==> src/rtl/puf_response_reader_if.sv <==
// -----------------------------------------------------------------------------
// puf_response_reader_if
//   Bundles the signals of the arbiter-PUF readout controller.
//   Host side : start, seed_challenge (to reader); busy, done, response (back).
//   Fabric side: challenge, launch, arb_clr (to delay chain); arb_in (back).
//   modport slave  : the readout controller itself.
//   modport master : whoever drives requests and models the PUF fabric.
// -----------------------------------------------------------------------------
interface puf_response_reader_if #(
    parameter int CHAL_W = 32,
    parameter int RESP_W = 8
);
    logic              start;
    logic [CHAL_W-1:0] seed_challenge;
    logic              busy;
    logic              done;
    logic [RESP_W-1:0] response;
    logic [CHAL_W-1:0] challenge;
    logic              launch;
    logic              arb_clr;
    logic              arb_in;

    modport slave (
        input  start, seed_challenge, arb_in,
        output busy, done, response, challenge, launch, arb_clr
    );

    modport master (
        output start, seed_challenge, arb_in,
        input  busy, done, response, challenge, launch, arb_clr
    );
endinterface

==> src/rtl/puf_response_reader.sv <==
// -----------------------------------------------------------------------------
// puf_response_reader
//   Readout controller for an arbiter-PUF mux delay chain. For every response
//   bit it runs VOTES evaluations (clear arbiter, launch, settle, sample) and
//   majority-votes the synchronized arbiter decisions. Voted bits are shifted
//   into the response word MSB-first; the challenge rotates left by one
//   between bits.
//
// Parameters
//   CHAL_W  challenge width (mux stages), >= 2
//   RESP_W  response bits per request, >= 2
//   VOTES   evaluations per bit, odd and >= 1
//   SETTLE  cycles launch is held before sampling, >= 3
//
// Ports
//   clk, rst_n  system clock, asynchronous active-low reset
//   bus         puf_response_reader_if.slave:
//                 start/seed_challenge in, busy/done/response out (host),
//                 challenge/launch/arb_clr out, arb_in in (PUF fabric)
// -----------------------------------------------------------------------------
module puf_response_reader #(
    parameter int CHAL_W = 32,
    parameter int RESP_W = 8,
    parameter int VOTES  = 5,
    parameter int SETTLE = 4
) (
    input  logic                    clk,
    input  logic                    rst_n,
    puf_response_reader_if.slave    bus
);

    localparam int VW = $clog2(VOTES + 1);
    localparam int BW = $clog2(RESP_W + 1);
    localparam int SW = $clog2(SETTLE);

    localparam logic [VW-1:0] VOTE_LAST   = VW'(VOTES - 1);
    localparam logic [VW-1:0] VOTE_HALF   = VW'(VOTES / 2);
    localparam logic [BW-1:0] BIT_LAST    = BW'(RESP_W - 1);
    localparam logic [SW-1:0] SETTLE_LAST = SW'(SETTLE - 1);

    typedef enum logic [2:0] {
        ST_IDLE,
        ST_CLEAR,
        ST_LAUNCH,
        ST_SETTLE,
        ST_SAMPLE,
        ST_DECIDE,
        ST_DONE
    } state_t;

    state_t            state;
    logic [VW-1:0]     ones;
    logic [VW-1:0]     vote_cnt;
    logic [BW-1:0]     bit_cnt;
    logic [SW-1:0]     settle_cnt;
    logic [1:0]        arb_sync;

    logic              busy_q;
    logic              done_q;
    logic              launch_q;
    logic              arb_clr_q;
    logic [RESP_W-1:0] response_q;
    logic [CHAL_W-1:0] challenge_q;

    logic              vote_bit;

    // VOTES is odd, so a strict majority always exists.
    assign vote_bit = (ones > VOTE_HALF);

    // arb_in is asynchronous to clk; two flops resolve metastability before the
    // value is used. SETTLE >= 3 guarantees the decision has crossed both.
    // NOTE: sequential state uses non-blocking assignments so every flop sees the
    // pre-edge value of every other flop, whatever the statement order.
    always_ff @(posedge clk or negedge rst_n) begin
        if (!rst_n) arb_sync <= '0;
        else        arb_sync <= {arb_sync[0], bus.arb_in};
    end

    always_ff @(posedge clk or negedge rst_n) begin
        if (!rst_n) begin
            state       <= ST_IDLE;
            busy_q      <= 1'b0;
            done_q      <= 1'b0;
            launch_q    <= 1'b0;
            arb_clr_q   <= 1'b0;
            response_q  <= '0;
            challenge_q <= '0;
            ones        <= '0;
            vote_cnt    <= '0;
            bit_cnt     <= '0;
            settle_cnt  <= '0;
        end else begin
            // Single-cycle strobes; raised only on the transition into their state.
            done_q    <= 1'b0;
            arb_clr_q <= 1'b0;

            case (state)
                ST_IDLE: begin
                    if (bus.start) begin
                        challenge_q <= bus.seed_challenge;
                        response_q  <= '0;
                        ones        <= '0;
                        vote_cnt    <= '0;
                        bit_cnt     <= '0;
                        busy_q      <= 1'b1;
                        arb_clr_q   <= 1'b1;
                        state       <= ST_CLEAR;
                    end
                end

                ST_CLEAR: begin
                    launch_q <= 1'b1;
                    state    <= ST_LAUNCH;
                end

                ST_LAUNCH: begin
                    settle_cnt <= '0;
                    state      <= ST_SETTLE;
                end

                ST_SETTLE: begin
                    if (settle_cnt == SETTLE_LAST) begin
                        // launch is low from the SAMPLE cycle onwards.
                        launch_q <= 1'b0;
                        state    <= ST_SAMPLE;
                    end else begin
                        settle_cnt <= settle_cnt + 1'b1;
                    end
                end

                ST_SAMPLE: begin
                    ones     <= ones + VW'(arb_sync[1]);
                    vote_cnt <= vote_cnt + 1'b1;
                    if (vote_cnt == VOTE_LAST) begin
                        state <= ST_DECIDE;
                    end else begin
                        arb_clr_q <= 1'b1;
                        state     <= ST_CLEAR;
                    end
                end

                ST_DECIDE: begin
                    // First voted bit ends up in the MSB.
                    response_q <= {response_q[RESP_W-2:0], vote_bit};
                    ones       <= '0;
                    vote_cnt   <= '0;
                    if (bit_cnt == BIT_LAST) begin
                        done_q <= 1'b1;
                        state  <= ST_DONE;
                    end else begin
                        bit_cnt     <= bit_cnt + 1'b1;
                        // Safe to change: launch is low here.
                        challenge_q <= {challenge_q[CHAL_W-2:0], challenge_q[CHAL_W-1]};
                        arb_clr_q   <= 1'b1;
                        state       <= ST_CLEAR;
                    end
                end

                ST_DONE: begin
                    busy_q <= 1'b0;
                    state  <= ST_IDLE;
                end

                default: begin
                    busy_q   <= 1'b0;
                    launch_q <= 1'b0;
                    state    <= ST_IDLE;
                end
            endcase
        end
    end

    assign bus.busy      = busy_q;
    assign bus.done      = done_q;
    assign bus.launch    = launch_q;
    assign bus.arb_clr   = arb_clr_q;
    assign bus.response  = response_q;
    assign bus.challenge = challenge_q;

endmodule

==> src/flat_wrapper.sv <==
// flat-port wrapper written by rule: the top's interface ports become plain ports
module puf_response_reader_flat 
#(
    parameter int CHAL_W = 32,
    parameter int RESP_W = 8,
    parameter int VOTES  = 5,
    parameter int SETTLE = 4
)
  (clk, rst_n, bus_start, bus_seed_challenge, bus_arb_in, bus_busy, bus_done, bus_response, bus_challenge, bus_launch, bus_arb_clr);
  puf_response_reader_if #(.CHAL_W(CHAL_W), .RESP_W(RESP_W)) bus_i ();
  input  logic clk;
  input  logic rst_n;
  input wire logic [$bits(bus_i.start)-1:0] bus_start;
  input wire logic [$bits(bus_i.seed_challenge)-1:0] bus_seed_challenge;
  input wire logic [$bits(bus_i.arb_in)-1:0] bus_arb_in;
  output wire logic [$bits(bus_i.busy)-1:0] bus_busy;
  output wire logic [$bits(bus_i.done)-1:0] bus_done;
  output wire logic [$bits(bus_i.response)-1:0] bus_response;
  output wire logic [$bits(bus_i.challenge)-1:0] bus_challenge;
  output wire logic [$bits(bus_i.launch)-1:0] bus_launch;
  output wire logic [$bits(bus_i.arb_clr)-1:0] bus_arb_clr;
  assign bus_i.start = bus_start;
  assign bus_i.seed_challenge = bus_seed_challenge;
  assign bus_i.arb_in = bus_arb_in;
  assign bus_busy = bus_i.busy;
  assign bus_done = bus_i.done;
  assign bus_response = bus_i.response;
  assign bus_challenge = bus_i.challenge;
  assign bus_launch = bus_i.launch;
  assign bus_arb_clr = bus_i.arb_clr;
  puf_response_reader #(.CHAL_W(CHAL_W), .RESP_W(RESP_W), .VOTES(VOTES), .SETTLE(SETTLE)) u_core (.clk(clk), .rst_n(rst_n), .bus(bus_i));
endmodule
==> config.mk <==
export PLATFORM = ihp-sg13g2
export DESIGN_NAME = puf_response_reader_flat
export DESIGN_NICKNAME = d
export VERILOG_FILES = /design/src/rtl/puf_response_reader_if.sv /design/src/rtl/puf_response_reader.sv /design/src/flat_wrapper.sv
export SDC_FILE = /design/constraint.sdc
export NUM_CORES = 1
export LEC_CHECK = 0
export ABC_AREA = 1
export BUFFER_PORTS_ARGS = -buffer_cell sg13g2_buf_2
export CORE_MARGIN = 18
export CORE_UTILIZATION = 50
export CTS_BUF_LIST = sg13g2_buf_2
export CTS_CLUSTER_SIZE = 8
export DETAILED_ROUTE_END_ITERATION = 16
export HOLD_SLACK_MARGIN = 0.12
export PLACE_DENSITY = 0.85
export SLEW_MARGIN = 10
export SYNTH_ARGS = -nofsm -noshare
export SYNTH_HDL_FRONTEND = slang
export SYNTH_SLANG_ARGS = --single-unit
==> constraint.sdc <==
create_clock -name clk -period 0.9 [get_ports clk]
set_input_delay 0.045 -clock clk [delete_from_list [all_inputs] [get_ports clk]]
set_output_delay 0.045 -clock clk [all_outputs]
set_load 0.01 [all_outputs]
==> ihp-sg13g2_excerpts/config.mk <==
# Some lines of ihp-sg13g2/config.mk
# A value set with ?= is a default, which the design's own settings replace.
export DONT_USE_CELLS += \
sg13g2_lgcp_1 \
sg13g2_sighold \
sg13g2_slgcp_1 \
sg13g2_dfrbp_2
export MIN_ROUTING_LAYER    ?= Metal2
export MAX_ROUTING_LAYER    ?= Metal5
==> ihp-sg13g2_excerpts/tech.lef <==
# Some lines of ihp-sg13g2/lef/sg13g2_tech.lef
LAYER Metal2
  TYPE ROUTING ;
  DIRECTION VERTICAL ;
  PITCH 0.48 ;
  WIDTH 0.20 ;
END Metal2
LAYER Metal3
  TYPE ROUTING ;
  DIRECTION HORIZONTAL ;
  PITCH 0.42 ;
  WIDTH 0.20 ;
END Metal3
LAYER Metal4
  TYPE ROUTING ;
  DIRECTION VERTICAL ;
  PITCH 0.48 ;
  WIDTH 0.20 ;
END Metal4
LAYER Metal5
  TYPE ROUTING ;
  DIRECTION HORIZONTAL ;
  PITCH 0.42 ;
  WIDTH 0.20 ;
END Metal5
# Some lines of ihp-sg13g2/lef/sg13g2_stdcell.lef
SITE CoreSite
  CLASS CORE ;
  SIZE 0.48 BY 3.78 ;
END CoreSite
==> ihp-sg13g2_excerpts/setRC.tcl <==
# Some lines of ihp-sg13g2/setRC.tcl
# kohm/um and pF/um, for estimates until the routed wires are extracted.
set_layer_rc -layer Metal2 -resistance 2.53519E-03 -capacitance 1.69121E-04
set_layer_rc -layer Metal3 -resistance 1.54329E-03 -capacitance 1.82832E-04
set_layer_rc -layer Metal4 -resistance 6.31424E-04 -capacitance 1.66454E-04
set_layer_rc -layer Metal5 -resistance 6.84051E-04 -capacitance 8.57431E-05
set_wire_rc -signal -resistance 2.07259E-03 -capacitance 1.73072E-04
set_wire_rc -clock -resistance 2.48603E-03 -capacitance 1.44812E-04
==> ihp-sg13g2_excerpts/cells.lib <==
/* An excerpt, not the whole library; the values are those that the flow read. It holds, for a
   selection of cell families, the type with the most total area after synthesis of the first run.
   It also covers part of the worst setup path after synthesis of the first run. Delay tables are
   given for some arcs of that path. Other cells, attributes and tables are omitted. */
/* ihp-sg13g2/lib/sg13g2_stdcell_typ_1p20V_25C.lib */
library (sg13g2_stdcell_typ_1p20V_25C) {
  delay_model : table_lookup;
  capacitive_load_unit (1,pf);
  leakage_power_unit : "1pW";
  time_unit : "1ns";
  voltage_unit : "1V";
  nom_temperature : 25;
  nom_voltage : 1.2;
  operating_conditions (sg13g2_stdcell_typ_1p20V_25C) {
    process : 1;
    temperature : 25;
    voltage : 1.2;
  }
  lu_table_template (TIMING_DELAY_7x7ds1) {
    variable_1 : input_net_transition;
    variable_2 : total_output_net_capacitance;
  }
  cell (sg13g2_buf_4) {
    area : 14.5152;
    cell_leakage_power : 337.354;
    pin (X) {
      direction : "output";
      function : "A";
      max_capacitance : 1.2;
      timing () {
        related_pin : "A";
        timing_sense : positive_unate;
        timing_type : combinational;
        cell_fall (TIMING_DELAY_7x7ds1) {
          index_1 ("0.0186, 0.0966, 0.174, 0.3294, 0.6408, 1.263, 2.5074");
          index_2 ("0.001, 0.0936, 0.156, 0.2592, 0.432, 0.72, 1.2");
          values ( \
            "0.0624446, 0.126646, 0.162059, 0.219971, 0.3164, 0.47678, 0.744084", \
            "0.0998451, 0.165055, 0.200625, 0.258456, 0.354944, 0.515315, 0.782426", \
            "0.124525, 0.191821, 0.227359, 0.285247, 0.381483, 0.541902, 0.809068", \
            "0.159644, 0.231784, 0.267445, 0.325087, 0.421314, 0.581694, 0.848629", \
            "0.206049, 0.287523, 0.324136, 0.381138, 0.476863, 0.636349, 0.903047", \
            "0.260422, 0.356317, 0.393672, 0.451581, 0.546171, 0.704788, 0.970741", \
            "0.316414, 0.433542, 0.476436, 0.536923, 0.632485, 0.792146, 1.05667" \
          );
        }
      }
    }
    pin (A) {
      direction : "input";
      capacitance : 0.00370215;
    }
  }
  cell (sg13g2_dfrbpq_1) {
    area : 48.9888;
    cell_leakage_power : 510.516;
    pin (Q) {
      direction : "output";
      function : "IQ";
      max_capacitance : 0.3;
    }
    pin (CLK) {
      direction : "input";
      capacitance : 0.00276968;
    }
    pin (D) {
      direction : "input";
      capacitance : 0.00141962;
    }
    pin (RESET_B) {
      direction : "input";
      capacitance : 0.00508666;
    }
    ff (IQ,IQN) {
      clear : "RESET_B'";
      clocked_on : "CLK";
      next_state : "D";
    }
  }
  cell (sg13g2_inv_1) {
    area : 5.4432;
    cell_leakage_power : 63.0032;
    pin (Y) {
      direction : "output";
      function : "!(A)";
      max_capacitance : 0.3;
    }
    pin (A) {
      direction : "input";
      capacitance : 0.00286745;
    }
  }
  cell (sg13g2_nand2_1) {
    area : 7.2576;
    cell_leakage_power : 81.2456;
    pin (Y) {
      direction : "output";
      function : "!(A*B)";
      max_capacitance : 0.3;
      timing () {
        related_pin : "B";
        timing_sense : negative_unate;
        timing_type : combinational;
        cell_fall (TIMING_DELAY_7x7ds1) {
          index_1 ("0.0186, 0.0966, 0.174, 0.3294, 0.6408, 1.263, 2.5074");
          index_2 ("0.001, 0.0234, 0.039, 0.0648, 0.108, 0.18, 0.3");
          values ( \
            "0.0350609, 0.128175, 0.191859, 0.297118, 0.473446, 0.766725, 1.25585", \
            "0.0596944, 0.16506, 0.229528, 0.335047, 0.5114, 0.805367, 1.2942", \
            "0.0739712, 0.196359, 0.264002, 0.370969, 0.547623, 0.84148, 1.33094", \
            "0.0923331, 0.247586, 0.323694, 0.43819, 0.618674, 0.913244, 1.40263", \
            "0.116725, 0.327295, 0.421046, 0.55329, 0.750662, 1.05624, 1.54838", \
            "0.151386, 0.445147, 0.56843, 0.735453, 0.970356, 1.31214, 1.83084", \
            "0.202186, 0.606791, 0.781096, 1.00635, 1.30755, 1.72415, 2.31785" \
          );
        }
      }
    }
    pin (A) {
      direction : "input";
      capacitance : 0.00288593;
    }
    pin (B) {
      direction : "input";
      capacitance : 0.00297812;
    }
  }
  cell (sg13g2_o21ai_1) {
    area : 9.072;
    cell_leakage_power : 126.64;
    pin (Y) {
      direction : "output";
      function : "!((A1+A2)*B1)";
      max_capacitance : 0.3;
      timing () {
        related_pin : "A2";
        timing_sense : negative_unate;
        timing_type : combinational;
        cell_rise (TIMING_DELAY_7x7ds1) {
          index_1 ("0.0186, 0.0966, 0.174, 0.3294, 0.6408, 1.263, 2.5074");
          index_2 ("0.001, 0.0234, 0.039, 0.0648, 0.108, 0.18, 0.3");
          values ( \
            "0.0584838, 0.216364, 0.323736, 0.501108, 0.797254, 1.29094, 2.11355", \
            "0.0878974, 0.251992, 0.359716, 0.537206, 0.834034, 1.32767, 2.1505", \
            "0.108542, 0.286795, 0.394957, 0.572486, 0.869307, 1.3633, 2.186", \
            "0.138326, 0.351492, 0.466028, 0.646014, 0.942668, 1.43697, 2.25916", \
            "0.182284, 0.454787, 0.590403, 0.787454, 1.09313, 1.58775, 2.4096", \
            "0.246029, 0.602823, 0.773941, 1.01491, 1.36082, 1.8818, 2.7062", \
            "0.341258, 0.812032, 1.03885, 1.34698, 1.78162, 2.39048, 3.28783" \
          );
        }
      }
    }
    pin (A1) {
      direction : "input";
      capacitance : 0.00337155;
    }
    pin (A2) {
      direction : "input";
      capacitance : 0.0033406;
    }
    pin (B1) {
      direction : "input";
      capacitance : 0.00320963;
    }
  }
}
Cells and area after synthesis of the first run, for the excerpt's cell types
Instances and area: dfrbpq_1 (number 61, area of all instances 2988.3 µm²); nand2_1 (number 134, area of all instances 972.5 µm²); o21ai_1 (number 46, area of all instances 417.3 µm²); inv_1 (number 47, area of all instances 255.8 µm²); buf_4 (number 12, area of all instances 174.2 µm²); types not in the excerpt (17) (number 86, area of all instances 805.6 µm²); total (number 386, area of all instances 5613.8 µm²).

Cell delays on the worst setup path before layout of the first run
No wires, ideal clock.

Path kind: register to register. Clock arrival at the launching flip-flop: 0.0000 ns.

Arcs: dfrbpq_1 (arc CLK -> Q, transitions rise -> rise, input transition 0.0000 ns, load 0.0241 pF, cell delay 0.2143 ns); nand3_1 (arc C -> Y, transitions rise -> fall, input transition 0.1058 ns, load 0.0117 pF, cell delay 0.1527 ns); buf_4 (arc A -> X, transitions fall -> fall, input transition 0.1226 ns, load 0.0326 pF, cell delay 0.1306 ns); buf_4 (arc A -> X, transitions fall -> fall, input transition 0.0426 ns, load 0.0315 pF, cell delay 0.0952 ns); o21ai_1 (arc A2 -> Y, transitions fall -> rise, input transition 0.0392 ns, load 0.0031 pF, cell delay 0.0812 ns); nand2_1 (arc B -> Y, transitions rise -> fall, input transition 0.0703 ns, load 0.0028 pF, cell delay 0.0597 ns); nand2_1 (arc A -> Y, transitions fall -> rise, input transition 0.0387 ns, load 0.0014 pF, cell delay 0.0294 ns).

Arrival time: 0.7632 ns. Data required time: 0.7819 ns. Path slack: 0.0188 ns.

==> results, run 1 <==
- In the synthesized netlist, the number of instances is 386.
- The most instantiated library cell after synthesis is sg13g2_nand2_1.
- The flow ran to the end, but the final reports show violations.
- For this run, the total global-route usage over all layers was measured as between 10% and 20%.
- The first global-routing pass estimated ~22 mm of wire.
- The count of maximum capacitance violations is 0.
- The iteration-0 DRC count of the detailed router is 349.
- The insertion delay of the later-clocked pin in the worst-skew pair is 0.33 ns.
- The count of cells along the worst register-to-register path is 9.
- The final setup slack of the worst path is -0.203 ns.
- The net count of the finished layout is about 600.
- The worst hold slack is 0.181 ns.
- The register cell area after layout is between 0.002 and 0.003 mm^2.
- The clock tree from TritonCTS is done.
- Each instance of the synthesized netlist takes up on average 14.5 um^2.
- The final critical-path share of the clock period is 123%.
- The clock buffer count from CTS is 17.
- Across the routed clock network, the largest skew measured is roughly 0.013 ns.
- The count of clock tree sinks is 61.
- The element type at the critical path end is a register.
- The die outline height is approximately 140 um.
- From left edge to right edge, the die measures between 100 and 150 um.
- The layout-stage area growth over the synthesis result is 43.5%.
- The maximum single-stage delay on the critical path is 0.21 ns.
- The die covers just over 0.02 mm^2.
- The cell with the largest stage delay on the worst path is sg13g2_dfrbpq_2.
- The max-fanout violation count was 1.
- The number of tap cells inserted is 0.
- The post-route netlist has between 30% and 40% of its cells at a drive strength greater than 1.
- Before antenna repair, the detailed router went through 4 iterations.
- CTS placed an instance of sg13g2_buf_2 at the clock tree root.
- In this design, the largest share of critical-path delay is due to simple AND/OR/NAND/NOR gates.
- The total grt overflow is 0.
- Setup repair after global routing could not meet its margin everywhere.
- The average detailed-routed wire length per instance is between 20 and 30 um.
- Across all register-to-register paths, the minimum setup slack is -0.20 ns.
- The initial antenna violation count is 0.
- The worst-case IR drop observed on VDD is roughly 9.1 mV.
- The transition time at the pin with the least slew margin is 0.235 ns.
- The final reports fail on max-fanout violations, negative setup slack.
- By area the synthesized netlist is led by sg13g2_dfrbpq_1 (53%), sg13g2_nand2_1 (17%), sg13g2_nand3_1 (8.1%).
- The synthesized net count is approximately 420.
- Traced cell by cell, the critical path runs through inv_2 -> nand3_1 -> buf_2 -> inv_4 -> nand2_2 -> nand2_2 -> buf_1 -> nand2_2 -> nand2_2.
- The required time of the critical path is around 1.1 ns.
- In this run the number of cells on the critical path is 9.
- The flop and latch count out of synthesis is between 60 and 70.
- The cell repeated most along the worst path is sg13g2_nand2_2.
- After layout, the design draws a total of approximately 0.0047 W.
- The total half-perimeter wirelength after legalization and detailed placement is ~9 mm.
- The final layout contains routed wiring with a total length of 15.2 mm.
- The worst hold path class is input pin to register.
- The category of the most critical setup path is register to register.
- The congestion estimate from routability-driven global placement came to approximately 0.54.
- The minimum clock period after layout is 1.10 ns.
- Setup violations remaining at the end of the flow were counted as 55.
- The number of buffers and inverters on the critical path is 4.
- After synthesis, flip-flops and latches occupy 53.2% of the total area.
- The worst setup path is launched from a register.
- The worst register-to-register path begins at u_core.state[1].
- For this run, the number of Yosys warnings is 1.
- The most used flip-flop cell after synthesis is sg13g2_dfrbpq_1.
- In this run the static leakage power is about 250 nW.
- The total non-filler cell area in the finished layout is 0.00806 mm^2.
- Counting instances in the post-synthesis netlist gives the leading cell types as sg13g2_nand2_1 (134), sg13g2_dfrbpq_1 (61), sg13g2_nand3_1 (50), sg13g2_inv_1 (47), sg13g2_o21ai_1 (46).
- Entering global routing, the biggest net connects 17 pins.
- The area fraction of the dominant cell type after synthesis is approximately 53%.
- The reg-to-reg endpoint is u_core.bus.challenge[9].
- The number of standard-cell rows in the floorplan is 27.
- The H-tree generated during clock tree synthesis spans 4 levels.
- The initial core utilization is a little over half.
- In this run the worst setup path terminates at u_core.bus.challenge[9].
- Timing would allow up to 906 MHz.
- Once placement finished, the instance area stood at 0.00671 mm^2.
- The max-slew headroom at the worst pin is approximately nine tenths.
- The number of slew-limit violations in the final report came to 0.
- The count of nets left with antenna violations once routing finished came out at 0.
- The final number of hold-violating endpoints came to 0.
- In this run the count of I/O pins placed on the die edge is 80.
- For this design the ratio of total power to cell area is 581 mW/mm^2.
- The number of buffers inserted by port buffering is around 80.
- The cell type with the highest aggregate area in the netlist is sg13g2_dfrbpq_1.
- The maximum buffer depth of the clock tree is 2.
- The core region is 0.0108 mm^2.
- The multi-input combinational cells in the finished layout cover a total of roughly 0.0023 mm^2.
- Counting the fill cells in the layout gives 431.
- The number of antenna repair diodes is 0.
- After detailed routing, the number of vias per cell comes to between 5 and 6.
- The maximum fanout along the worst path is 6.
- The number of global-route vias before repair is approximately 3300.
- Counting distinct cell types in the post-synthesis netlist gives 22.
- The clock-pin slew on the worst setup and hold paths is roughly 0.060 ns.
- The startpoint of the worst setup timing path is u_core.state[1].
- In the routed design, unresolved DRC markers number 0.
- At the worst endpoint, the arrival time is approximately 1.3 ns.
- The cell area after synthesis is 0.00561 mm^2.
- The routed layout has ~3500 vias.
[per-layer routing]
layer	wire length (um)	up-vias	GRT usage (%)
Metal1	-	1655	-
Metal2	8310	1561	28.7
Metal3	5130	248	12.3
Metal4	1730	11	1.56
Metal5	67	-	0
[where the power goes]
group,switching [W],internal [W]
Combinational,0.000117,0.000166
Sequential,0.00000846,0.00337
Clock,0.000640,0.000376
[layout make-up]
class,count,area share (%)
flip-flops and latches,61,37.2
repair buffers,196,28.3
inverters,50,3.56
clock inverters,3,0.203
multi-input cells,254,28.9
clock buffers,17,1.91
[state kept, by name, summed over array words and instances (netlist names)]
signal,flops
u_core.bus.busy,1
u_core.bus.done,1
u_core.bit_cnt,4
u_core.arb_sync,2
u_core.vote_cnt,3
u_core.bus.arb_clr,1
u_core.state,3
u_core.bus.challenge,32
u_core.settle_cnt,2
u_core.bus.response,8
u_core.ones,3
u_core.bus.launch,1
[worst reg2reg max path, delay by kind of cell (launching register included)]
kind | cells | stage delay [ns]
AND/OR/NAND/NOR | 5 | 0.45
flip-flops | 1 | 0.21
buffers and inverters | 4 | 0.31
[through the flow]
stage	instances	utilization (%)	TNS (ns)	worst slack, ns
floorplan	386	-	0	0.0188
global placement	512	62.3	-2.76	-0.0893
detailed placement	512	62.3	-4.85	-0.147
CTS	577	72.5	-3.80	-0.116
global route	581	74.8	-10.58	-0.253
finish	581	74.8	-7.66	-0.203
[placed cells by master, fill, tap and decap left out, types with 2 or more instances in the layout]
| cell type | netlist | final |
|---|---|---|
| sg13g2_a21oi_1 | 5 | 3 |
| sg13g2_a21oi_2 | 0 | 2 |
| sg13g2_buf_1 | 4 | 36 |
| sg13g2_buf_16 | 0 | 2 |
| sg13g2_buf_2 | 5 | 118 |
| sg13g2_buf_4 | 12 | 9 |
| sg13g2_buf_8 | 0 | 13 |
| sg13g2_dfrbpq_1 | 61 | 57 |
| sg13g2_dfrbpq_2 | 0 | 4 |
| sg13g2_dlygate4sd3_1 | 0 | 35 |
| sg13g2_inv_1 | 47 | 49 |
| sg13g2_inv_2 | 2 | 2 |
| sg13g2_inv_4 | 1 | 2 |
| sg13g2_nand2_1 | 134 | 74 |
| sg13g2_nand2_2 | 3 | 63 |
| sg13g2_nand2b_1 | 4 | 4 |
| sg13g2_nand3_1 | 50 | 50 |
| sg13g2_nand3b_1 | 2 | 2 |
| sg13g2_nor2b_2 | 1 | 2 |
| sg13g2_o21ai_1 | 46 | 46 |
| sg13g2_xnor2_1 | 2 | 2 |
[cells by family (layout without fill, tap and decap cells)]
family,Yosys count,count (layout),synth area share [%]
xor+xnor,3,3,0.776
simple gates,200,200,28.3
buf+inv,71,266,9.44
flops,61,61,53.2
compound gates,51,51,8.24
[timing repair]
action                                  in CTS  in global routing
endpoints found under the setup margin      58                 58
hold endpoints to repair                    46                  0
setup buffers                               11                  7
pin swaps                                   10                  8
hold buffers                                35                  0
resized for setup                           59                 48
[worst min path at each step]
stage,slack [ns],cells after the start,to,from
after floorplan,0.08,0,u_core.arb_sync[0],bus_arb_in
after global placement,0.14,1,u_core.arb_sync[0],bus_arb_in
after detailed placement,0.14,1,u_core.arb_sync[0],bus_arb_in
after CTS,0.17,2,u_core.arb_sync[0],bus_arb_in
after global routing,0.13,2,u_core.arb_sync[0],bus_arb_in
final,0.18,2,u_core.arb_sync[0],bus_arb_in
Power figures use the tool's default switching activity.
==> run 2, diff against run 1 <==
Settings changed: CORE_UTILIZATION 50 to 35, GPL_TIMING_DRIVEN set to 0, PLACE_DENSITY 0.85 to 0.64.
==> results, run 2 (synthesis gave the netlist of run 1 again) <==
- The flow ran to the end, but the final reports show violations.
- The checks that failed: max-fanout violations, negative setup slack.
- The number of antenna repair diodes is 0 (unchanged).
- The max-slew headroom at the worst pin is 90.1% (-0.53 points).
- The number of H-tree levels is 4 (unchanged).
- The cell class contributing the biggest share of worst-path delay is buffers and inverters.
- The total grt overflow is 0 (unchanged).
- The maximum number of pins on one net before global-route repair is 17 (unchanged).
- The number of buffers inserted by port buffering is 79 (unchanged).
- The insertion delay of the later-clocked pin in the worst-skew pair was 0.32 ns (about the same).
- The overall via count from detail_route was 3084 (-11%).
- The maximum buffer depth of the clock tree came to 2 (unchanged).
- CTS placed an instance of sg13g2_buf_2 at the clock tree root.
- The clock tree from TritonCTS is done.
- The placeable core area was 0.0157 mm^2 (+46%).
- The final number of setup-violating endpoints is 55 (unchanged).
- The die outline height came to 163 um (+15%).
- The post-layout instance count excluding filler cells is 577 (-0.69%).
- The post-detailed-route DRC marker count came to 0 (unchanged).
- The antenna violation net count after detailed routing came to 0 (unchanged).
- The iteration-0 DRC count of the detailed router came to 145 (-58%).
- The clock buffer count from CTS was 17 (unchanged).
- The instance count after placement with tap cells included is 495 (-3.3%).
- The leading cell type in the layout, fill and taps excluded is sg13g2_nand2_1.
- The largest vdd supply drop came to 6.85 mV (-25%).
- The average detailed-routed wire length per instance came to 22.9 um (-13%).
- The initial antenna violation count came to 0 (unchanged).
- The ratio of cells with drive above 1 in the final layout was 30.5% (-7.0 points).
- The post-placement worst setup slack is -0.506 ns (-0.359 ns).
- The utilization after layout is 54.4% (-20 points).
- The total power density per cell area is 540 mW/mm^2 (-7.1%).
- The data arrival time of the critical path is 1.26 ns (-0.05 ns).
- The global-route wire length before repair is 20.8 mm (-6.4%).
- The transition time at the pin with the least slew margin is 0.248 ns (+0.0134 ns).
- The maximum single-stage delay on the critical path came to 0.21 ns (about the same).
- The max-fanout violation count is 1 (unchanged).
- The horizontal die dimension is 163 um (+15%).
- The static power due to leakage was 527 nW (+110%).
- The sum of buffers and inverters on the critical path came to 6 (+2).
- Setup repair after global routing could not meet its margin everywhere.
- The number of tap cells inserted came to 0 (unchanged).
- The number of slew-limit violations in the final report is 0 (unchanged).
- The count of maximum capacitance violations is 0 (unchanged).
- The minimum clock period after layout is 1.07 ns (-0.0370 ns).
- Walking the worst path, the cells encountered are inv_4 -> nand3_1 -> buf_4 -> buf_8 -> buf_16 -> buf_16 -> buf_16 -> o21ai_1 -> nand2_1 -> nand2_1.
- The net count reported at finish is 612 (-0.65%).
- The layout-stage area growth over the synthesis result is 52.5%.
- The global-route usage over all layers was 6.99% (-3.1 points).
- The Metal3 wire length is 5.92 mm (+15%).
- The worst clock skew on the final layout is 0.0123 ns (-0.00112 ns).
- The number of global-route vias before repair is 3191 (-2.2%).
- The final setup slack of the worst path was -0.166 ns (+0.0370 ns).
- The maximum fanout along the worst path is 8 (+2).
- The startpoint type of the worst setup path is a register.
- The total half-perimeter wirelength after legalization and detailed placement is 9.41 mm (+2.4%).
- The initial core utilization is 35.6% (-16 points).
- The final critical-path share of the clock period is 118% (-4.1 points).
- The category of the most critical setup path is register to register.
- The worst hold path class is input pin to register.
- The number of flip-flops under the largest register name is 32 (unchanged).
- The final total negative setup slack is -6.10 ns (+1.57 ns).
- The cell repeated most along the worst path is sg13g2_buf_16.
- The required time of the critical path is 1.10 ns (about the same).
- The detail-routed via count per cell is 5.34 (-11%).
- The count of clock tree sinks is 61 (unchanged).
- The number of top-level design ports is 80 (unchanged).
- The final number of hold-violating endpoints is 0 (unchanged).
- The maximum clock rate is 938 MHz (+3.5%).
- The clock-pin slew on the worst setup and hold paths was 0.05 ns (about the same).
- The cell with the largest stage delay on the worst path is sg13g2_dfrbpq_2.
- In the layout the commonest cells are sg13g2_nand2_1 (123), sg13g2_buf_2 (103), sg13g2_dfrbpq_1 (56).
- The routed wire length is 13.2 mm (-13%).
- The first-pass iteration count of the detailed router is 4 (unchanged).
- The amount of wire on Metal4 after detailed routing was 337 um (-80%).
- The number of standard-cell rows in the floorplan is 33 (+22%).
- The routability congestion estimate was 0.502 (-7.2%).
- The worst setup path is captured at a register.
- The area of the die is 0.0265 mm^2 (+31%).
- The routed length on Metal2 was 6.94 mm (-17%).
-- run 2: worst paths after layout --
| kind | startpoint | to | slack (ns) | depth (start not counted) |
|---|---|---|---|---|
| min reg2reg | u_core.arb_sync[0] | u_core.arb_sync[1] | 0.19 | 0 |
| max reg2reg | u_core.state[1] | u_core.bus.challenge[3] | -0.17 | 10 |
| min | bus_arb_in | u_core.arb_sync[0] | 0.19 | 2 |
| min in group asynchronous | rst_n | u_core.bus.response[3] | 0.26 | 3 |
| max in group asynchronous | rst_n | u_core.bus.challenge[24] | 0.23 | 4 |
| max | u_core.state[1] | u_core.bus.challenge[3] | -0.17 | 10 |
-- run 2: metrics by stage --
step	hold WS [ns]	instance area, um^2	power (W)
after floorplan	0.0772	5610	0.00348
after global placement	0.137	6330	0.00358
after detailed placement	0.138	6550	0.00359
after CTS	0.170	8260	0.00465
after global routing	0.135	8560	0.00479
final	0.188	8560	0.00462
-- run 2: layout make-up --
| class | instances | area (um^2) |
|---|---|---|
| sequential | 61 | 3000 |
| buffer | 19 | 506 |
| clock buffer | 17 | 154 |
| multi-input combinational | 254 | 2160 |
| clock inverter | 3 | 16.3 |
| inverter | 50 | 290 |
| fill | 876 | 7190 |
| timing repair buffer | 173 | 2440 |
-- run 2: worst reg2reg max path: cells and delay by family (launching register included) --
family	cells	stage delay, ns
flops	1	0.21
compound gates	1	0.10
buf+inv	6	0.45
simple gates	3	0.18
-- run 2: metal layers --
layer	track usage, %	share of wire [%]	vias up
Metal2	17.1	53	1376
Metal5	0	0	-
Metal3	11.3	45	63
Metal4	0.207	2.6	0
Metal1	-	-	1645
-- run 2: power by group --
part	total, W	switching (W)	internal, W
logic	0.000260	0.000102	0.000158
clock network	0.000981	0.000605	0.000375
registers	0.00338	0.00000642	0.00338
-- run 2: repair_timing --
action                                 CTS  global route
gates resized for setup                102            31
setup buffers                           23             8
hold buffers                            34             0
pin swaps                               43            42
endpoints found under the hold margin   38             0
setup endpoints to repair               57            57
